[config.mk]
export PLATFORM = ihp-sg13g2
export DESIGN_NAME = unsigned_div_16by8_seq_flat
export DESIGN_NICKNAME = d
export VERILOG_FILES = /design/src/rtl/unsigned_div_16by8_seq_if.sv /design/src/rtl/unsigned_div_16by8_seq.sv /design/src/flat_wrapper.sv
export SDC_FILE = /design/constraint.sdc
export NUM_CORES = 1
export LEC_CHECK = 0
export BUFFER_PORTS_ARGS = -buffer_cell sg13g2_buf_2
export CAP_MARGIN = 0
export CORE_MARGIN = 24
export CORE_UTILIZATION = 63
export CTS_CLUSTER_DIAMETER = 60
export DETAILED_ROUTE_END_ITERATION = 12
export PLACE_DENSITY = 0.95
export SLEW_MARGIN = 20
export SYNTH_ARGS = -nofsm -noshare
export SYNTH_HDL_FRONTEND = slang
export SYNTH_SLANG_ARGS = --single-unit
[constraint.sdc]
create_clock -name clk -period 3.2 [get_ports clk]
set_clock_uncertainty 0.15 [all_clocks]
set_input_delay 0.32 -clock clk [delete_from_list [all_inputs] [get_ports clk]]
set_output_delay 0.32 -clock clk [all_outputs]
set_load 0.05 [all_outputs]
[src/rtl/unsigned_div_16by8_seq_if.sv]
// Handshake bundle for the sequential 2W/W unsigned divider.
// master: operand producer and result consumer; slave: the divider.
interface unsigned_div_16by8_seq_if #(
    parameter int WIDTH = 8
);
    logic                   in_valid;
    logic                   in_ready;
    logic [2*WIDTH-1:0]     z;
    logic [WIDTH-1:0]       y;
    logic                   out_valid;
    logic                   out_ready;
    logic [WIDTH-1:0]       q;
    logic [WIDTH-1:0]       r;
    logic                   div_zero;
    logic                   overflow;

    modport master (
        output in_valid, z, y, out_ready,
        input  in_ready, out_valid, q, r, div_zero, overflow
    );

    modport slave (
        input  in_valid, z, y, out_ready,
        output in_ready, out_valid, q, r, div_zero, overflow
    );
endinterface

[src/rtl/unsigned_div_16by8_seq.sv]
// Sequential unsigned restoring divider: 2W-bit dividend / W-bit divisor,
// one quotient bit per clock, valid/ready on operands and results.
//
// state | meaning
// IDLE  | ready for operands; zero divisor / overflow resolved at accept
// BUSY  | WIDTH restoring iterations, MSB of the low dividend half first
// DONE  | result presented, held until the consumer takes it
module unsigned_div_16by8_seq #(
    parameter int WIDTH = 8
) (
    input  logic                      clk,
    input  logic                      rst_n,
    unsigned_div_16by8_seq_if.slave   bus
);
    localparam int CW = (WIDTH > 1) ? $clog2(WIDTH) : 1;

    typedef enum logic [1:0] {IDLE, BUSY, DONE} state_t;

    state_t             state_q, state_d;
    logic [CW-1:0]      cnt_q;
    logic [WIDTH:0]     rem_q;
    // Dividend bits shift out of the top while quotient bits shift in at the bottom.
    logic [WIDTH-1:0]   shf_q;
    logic [WIDTH-1:0]   y_q;
    logic [WIDTH-1:0]   q_q;
    logic [WIDTH-1:0]   r_q;
    logic               dz_q;
    logic               ov_q;

    logic [WIDTH-1:0]   z_hi;
    logic [WIDTH-1:0]   z_lo;
    logic [WIDTH:0]     rem_sh;
    logic               rem_ge;
    logic [WIDTH:0]     rem_nx;
    logic [WIDTH-1:0]   shf_nx;

    assign z_hi = bus.z[2*WIDTH-1:WIDTH];
    assign z_lo = bus.z[WIDTH-1:0];

    // One restoring step; the extra remainder bit keeps the shifted-out MSB.
    always_comb begin
        rem_sh = {rem_q[WIDTH-1:0], shf_q[WIDTH-1]};
        rem_ge = (rem_sh >= {1'b0, y_q});
        rem_nx = rem_ge ? (rem_sh - {1'b0, y_q}) : rem_sh;
        shf_nx = {shf_q[WIDTH-2:0], rem_ge};
    end

    // State register.
    always_ff @(posedge clk or negedge rst_n) begin
        if (!rst_n) state_q <= IDLE;
        else        state_q <= state_d;
    end

    // Next-state decode.
    always_comb begin
        state_d = state_q;
        case (state_q)
            IDLE: begin
                if (bus.in_valid) begin
                    if ((bus.y == '0) || (z_hi >= bus.y)) state_d = DONE;
                    else                                  state_d = BUSY;
                end
            end
            BUSY: begin
                if (cnt_q == '0) state_d = DONE;
            end
            DONE: begin
                if (bus.out_ready) state_d = IDLE;
            end
            default: state_d = IDLE;
        endcase
    end

    // Operand capture, iteration datapath and result/flag registers.
    always_ff @(posedge clk or negedge rst_n) begin
        if (!rst_n) begin
            cnt_q <= '0;
            rem_q <= '0;
            shf_q <= '0;
            y_q   <= '0;
            q_q   <= '0;
            r_q   <= '0;
            dz_q  <= 1'b0;
            ov_q  <= 1'b0;
        end else begin
            case (state_q)
                IDLE: begin
                    if (bus.in_valid) begin
                        y_q <= bus.y;
                        if (bus.y == '0) begin
                            dz_q <= 1'b1;
                            q_q  <= '1;
                            r_q  <= z_lo;
                        end else if (z_hi >= bus.y) begin
                            ov_q <= 1'b1;
                            q_q  <= '1;
                            r_q  <= z_lo;
                        end else begin
                            rem_q <= {1'b0, z_hi};
                            shf_q <= z_lo;
                            cnt_q <= CW'(WIDTH - 1);
                        end
                    end
                end
                BUSY: begin
                    rem_q <= rem_nx;
                    shf_q <= shf_nx;
                    cnt_q <= cnt_q - 1'b1;
                    if (cnt_q == '0) begin
                        q_q <= shf_nx;
                        r_q <= rem_nx[WIDTH-1:0];
                    end
                end
                DONE: begin
                    if (bus.out_ready) begin
                        dz_q <= 1'b0;
                        ov_q <= 1'b0;
                    end
                end
                default: ;
            endcase
        end
    end

    assign bus.in_ready  = (state_q == IDLE);
    assign bus.out_valid = (state_q == DONE);
    assign bus.q         = q_q;
    assign bus.r         = r_q;
    assign bus.div_zero  = dz_q;
    assign bus.overflow  = ov_q;

endmodule

[src/flat_wrapper.sv]
// flat-port wrapper written by rule: the top's interface ports become plain ports
module unsigned_div_16by8_seq_flat 
#(
    parameter int WIDTH = 8
)
  (clk, rst_n, bus_in_valid, bus_z, bus_y, bus_out_ready, bus_in_ready, bus_out_valid, bus_q, bus_r, bus_div_zero, bus_overflow);
  unsigned_div_16by8_seq_if #(.WIDTH(WIDTH)) bus_i ();
  input  logic clk;
  input  logic rst_n;
  input wire logic [$bits(bus_i.in_valid)-1:0] bus_in_valid;
  input wire logic [$bits(bus_i.z)-1:0] bus_z;
  input wire logic [$bits(bus_i.y)-1:0] bus_y;
  input wire logic [$bits(bus_i.out_ready)-1:0] bus_out_ready;
  output wire logic [$bits(bus_i.in_ready)-1:0] bus_in_ready;
  output wire logic [$bits(bus_i.out_valid)-1:0] bus_out_valid;
  output wire logic [$bits(bus_i.q)-1:0] bus_q;
  output wire logic [$bits(bus_i.r)-1:0] bus_r;
  output wire logic [$bits(bus_i.div_zero)-1:0] bus_div_zero;
  output wire logic [$bits(bus_i.overflow)-1:0] bus_overflow;
  assign bus_i.in_valid = bus_in_valid;
  assign bus_i.z = bus_z;
  assign bus_i.y = bus_y;
  assign bus_i.out_ready = bus_out_ready;
  assign bus_in_ready = bus_i.in_ready;
  assign bus_out_valid = bus_i.out_valid;
  assign bus_q = bus_i.q;
  assign bus_r = bus_i.r;
  assign bus_div_zero = bus_i.div_zero;
  assign bus_overflow = bus_i.overflow;
  unsigned_div_16by8_seq #(.WIDTH(WIDTH)) u_core (.clk(clk), .rst_n(rst_n), .bus(bus_i));
endmodule
# [After elaboration in Yosys (flattened, before gate mapping)]
# Cells that the tools add are included.
[totals] ramBits=0 mem_bits_ro=0 latchBits=0 memories=0 out_inout_bits=20 wordCells=71 reg_bits=47 inputBits=28
[classes] bitwise_logic=0 shift=0 mux=36 n_reduce_logical=12 n_addsub=2 n_lt_le_gt_ge=2 n_eq_ne=10 div=0 multipliers=0
[op_table] op="$mux 8" count=15
[op_table] op="$pmux 8 s2" count=4
[op_table] op="$reduce_and 4->1" count=3
[op_table] op="$ge 9x8->1" count=1
[op_table] op="$mux 3" count=3
[op_table] op="$ge 8x8->1" count=1
[op_table] op="$logic_not 8->1" count=1
[op_table] op="$mux 2" count=4
[op_table] op="$ne 2x2->1 const B" count=4
[op_table] op="$sub 8x8->8" count=1
[op_table] op="$mux 1" count=6
[op_table] op="$ne 2x1->1 const B" count=3
[op_table] op="$pmux 2 s3" count=1
[op_table] op="$pmux 3 s2" count=1
[op_table] op="$reduce_and 5->1" count=1
[op_table] op="$pmux 1 s2" count=2
[op_table] op="$reduce_bool 2->1" count=2
[op_table] op="$logic_not 3->1" count=1
[op_table] op="$ne 3x1->1 const B" count=1
[op_table] op="$reduce_and 3->1" count=1
[op_table] op="$sub 3x1->3 const B" count=1
[op_table] op="$eq 2x1->1 const B" count=1
[op_table] op="$eq 2x2->1 const B" count=1
[op_table] op="$logic_not 2->1" count=1
[op_table] op="2 further kinds" count=2

# [Longest topological paths before layout]
[logic_depth] ltp_word=5 depth_mapped=10 mapped_depth_nobuf=8

# [Least setup slack after synthesis]
# Ideal clock, no wire load.
[synth_path] path_kind="input to register" from="input port bus_z[8]" to="register u_core.shf_q[0]" required_time_ns=2.928 stages=9 t_arrival_ns=1.476 path_buffers=2 path_slack_ns=1.453 setup_time_ns=0.122 path_cell_list="nand2b_1 -> a221oi_1 -> a21o_1 -> nor4_1 -> o21ai_1 -> a21o_1 -> buf_1 -> buf_1 -> mux2_1"
[synth_between] elab_chain_len=3
[synth_lines] element="from (decl)" line_no="flat_wrapper.sv:11" rtl="input wire logic [$bits(bus_i.z)-1:0] bus_z;"
[synth_lines] element="$ge 8x8->1" line_no="unsigned_div_16by8_seq.sv:94" rtl="end else if (z_hi >= bus.y) begin"
[synth_lines] element="$ne 2x2->1 (no line)"
[synth_lines] element="$reduce_and 4->1 (no line)"
[synth_lines] element="to (signal assigned)" line_no="unsigned_div_16by8_seq.sv:100" rtl="shf_q <= z_lo;"
[synth_lines] element="to (signal assigned)" line_no="unsigned_div_16by8_seq.sv:107" rtl="shf_q <= shf_nx;"
[synth_lines] element="to (decl)" line_no="unsigned_div_16by8_seq.sv:23" rtl="logic [WIDTH-1:0] shf_q;"
# No other way between the ends.
# A chain may end at the register's enable or synchronous reset.

# [Worst setup path in the final report]
[layout_path] from="register u_core.shf_q[7]" to="register u_core.rem_q[4]"
[layout_between] elab_chain_len=3 elab_cells_between_ends=4 classes_between="add/sub: 1; order compare: 1; mux: 2"
[layout_lines] element="$sub 8x8->8 or $ge 9x8->1 (tied branches)" line_no="unsigned_div_16by8_seq.sv:44, unsigned_div_16by8_seq.sv:43"
[layout_lines] element="$mux 8 (*)" line_no="unsigned_div_16by8_seq.sv:44" rtl="rem_nx = rem_ge ? (rem_sh - {1'b0, y_q}) : rem_sh;"
[layout_lines] element="$pmux 8 s2 (*)" line_no="unsigned_div_16by8_seq.sv:86" rtl="case (state_q)"
[layout_lines] element="to (signal assigned)" line_no="unsigned_div_16by8_seq.sv:99" rtl="rem_q <= {1'b0, z_hi};"
[layout_lines] element="to (signal assigned)" line_no="unsigned_div_16by8_seq.sv:106" rtl="rem_q <= rem_nx;"
[layout_lines] element="to (decl)" line_no="unsigned_div_16by8_seq.sv:21" rtl="logic [WIDTH:0] rem_q;"
# Mark *: on every way between the ends. The rest lies on a longest branch, timed or not.

==> impl_metrics.tcl <==
set metrics [dict create \
    clk_latency_ns 0.24 \
    total_leakage_power_uw 0.183 \
    core-area_um2 8450 \
    worstRegToRegCells 8 \
    yosysSeqAreaShare 0.420 \
    final_cell_area_um2 6130 \
    die_w_um 141 \
    numCtsBuffers 9 \
    arrival_ns 2.20 \
    ctsLongestPathBuffers 2 \
    placed_area_um2 6000 \
    die_height_um 141 \
    ctsHoldBuffers 0 \
    syn_area_um2 5480 \
    grt_pass1_wl_mm 19.1 \
    taps 0 \
    max_cap_violations 0 \
    vdd_ir_drop_max_mv 4.71 \
    drive_gt1_frac 0.139 \
    place_congestion 0.483 \
    area_delta_synth_final_pct 11.8 \
    max_freq_ghz 0.445 \
    synth_top_area_frac 0.420 \
    finalCritPeriodShare 0.702 \
    synth_cell_type_count 32 \
    rsz0062_at_grt "no" \
    gr-total-overflow 0 \
    pin_count 48 \
    first_global_vias 2984 \
    synth_commonest_cells "dfrbpq_1 (47), a21oi_1 (42), o21ai_1 (38)" \
    ys_ff_latch 47 \
    status "completed" \
    drv_fanout 0 \
    synth.avg_cell_area_um2 14.3 \
    clkSlewWorstSetupHoldPaths_ns 0.04 \
    ys_warn_count 1 \
    vias 3107 \
    cts-root-buf "buf_4" \
    cts_tree "built" \
    drtIter0Drc 262 \
    power_density_nw_per_um2 525 \
    die_area_um2 20000 \
    drc 0 \
    setup_viol 0 \
    dp_slack_ns 1.05 \
    cts_max_level 3 \
    yosysTopAreaCell "dfrbpq_1" \
    synth.area.top_cells "dfrbpq_1 (42%), a21oi_1 (6.9%), o21ai_1 (6.3%)" \
    crit_type "reg2reg" \
    hold_depth 2 \
    fin_crit_ns 2.25 \
    vias_per_cell 6.84 \
    placementRows 24 \
    cp_max_fo 8 \
    drt-total-wl_mm 12.0 \
    start_util 0.649 \
    hpwl_mm 9.52 \
    wire_per_inst_um 26.5 \
    clkSinkCount 47 \
    crit_path_start_kind "flip-flop" \
    num-nets-final 483 \
    min_path_type "in2reg" \
    required_ns 3.15 \
    final_max_slew_viol_count 0 \
    portBuffers 47 \
    hold_viol_final 0 \
    yosysMostFrequentCell "dfrbpq_1" \
    n_antenna_cell 0 \
    synth_ff_type "dfrbpq_1" \
    postSynthCellCount 384 \
    firstDrtPassIters 4 \
    cts_setup_buffers 0 \
    setup_tns_ns 0 \
    track_usage 0.0846 \
    fin_ws_ns 0.953 \
    cts_resized 0 \
    synth_nets 412 \
    grt_start_max_net_pins 9 \
    antenna_found_initial 0 \
    maxSlewHeadroom 0.795 \
    ant_nets 0 \
    worst_slew_pin_slew_ns 0.514 \
    critPathCaptureType "flip-flop" \
]
-- sequential cells by signal (all words and copies together), names as in the netlist --
signal and cells:
u_core.bus.div_zero 1, u_core.bus.q 8, u_core.y_q 8, u_core.cnt_q 3, u_core.shf_q 8, u_core.rem_q 8
u_core.state_q 2, u_core.bus.overflow 1, u_core.bus.r 8
-- report_power, final --
group | internal (uW) | total, uW | switching, uW
Clock | 105 | 238 | 133
Sequential | 1180 | 1360 | 176
Combinational | 613 | 1620 | 1010
-- logic make-up (layout without fill, tap and decap cells) --
kind of cell,Yosys count,after routing,share of synthesized area
AO/OA/AOI/OAI,104,104,0.188
buffers and inverters,52,122,0.0589
AND/OR/NAND/NOR,154,154,0.250
XOR/XNOR,10,10,0.0265
flip-flops,47,47,0.420
multiplexers,17,17,0.0563
-- final timing paths --
| kind | from | end | slack (ns) |
|---|---|---|---|
| max reg2reg | u_core.shf_q[7] | u_core.rem_q[4] | 0.95 |
| min reg2reg | u_core.cnt_q[2] | u_core.cnt_q[2] | 0.14 |
| max in group asynchronous | rst_n | u_core.state_q[0] | 1.96 |
| min in group asynchronous | rst_n | u_core.bus.r[1] | 0.16 |
| min | bus_out_ready | u_core.bus.overflow | 0.1 |
| max | u_core.shf_q[7] | u_core.rem_q[4] | 0.95 |
-- stage by stage --
stage                     total power [uW]  utilization  hold slack, ns  instances
after floorplan                       2510            -           0.110        384
after global placement                2870        0.710           0.120        444
after detailed placement              2950        0.710           0.131        444
after CTS                             3190        0.726          0.0827        454
after global routing                  3410        0.726          0.0786        454
final                                 3220        0.726          0.0952        454
-- per-layer routing --
metal / share of wire / track usage / wire [um]
Metal2: 0.53 / 0.234 / 6400
Metal3: 0.38 / 0.111 / 4620
Metal4: 0.081 / 0.00914 / 971
Metal5: 0.0020 / 0 / 24
-- area by class of cell --
| type | count | area (um2) |
|---|---|---|
| Multi-Input combinational cell | 285 | 2860 |
| Clock inverter | 1 | 5.44 |
| Inverter | 35 | 192 |
| Clock buffer | 9 | 131 |
| Sequential cell | 47 | 2300 |
| Timing Repair Buffer | 77 | 644 |
| Fill cell | 389 | 2320 |
-- worst max-delay path, stage by stage (launching register included) --
cell	delay, ns
dfrbpq_1	0.24
nand2b_2	0.17
a21o_1	0.12
a221oi_1	0.34
nor3_1	0.13
a221oi_1	0.47
nor4_1	0.18
nor4_2	0.23
a21oi_1	0.10
-- layout by cell type, fill, tap and decap left out --
master and instances:
a21oi_1 42, and2_1 11, buf_4 9, dfrbpq_1 47
or2_1 7, nor2_1 26, nor2b_1 10, buf_2 47
xor2_1 3, nand2b_1 10, nor4_1 8, nor2_2 1
nand2b_2 2, buf_1 30, nor2b_2 1, o21ai_1 38
nand2_1 35, inv_1 35, or3_1 1, or4_1 2
a21o_1 7, nor4_2 1, nor3_1 20, a22oi_1 8
mux2_1 17, a221oi_1 9, or2_2 1, xnor2_1 7
nand3_1 11, nand4_1 2, nand3b_1 3, inv_2 1
and4_1 2
Note: power is estimated with default switching activity, not from simulation.
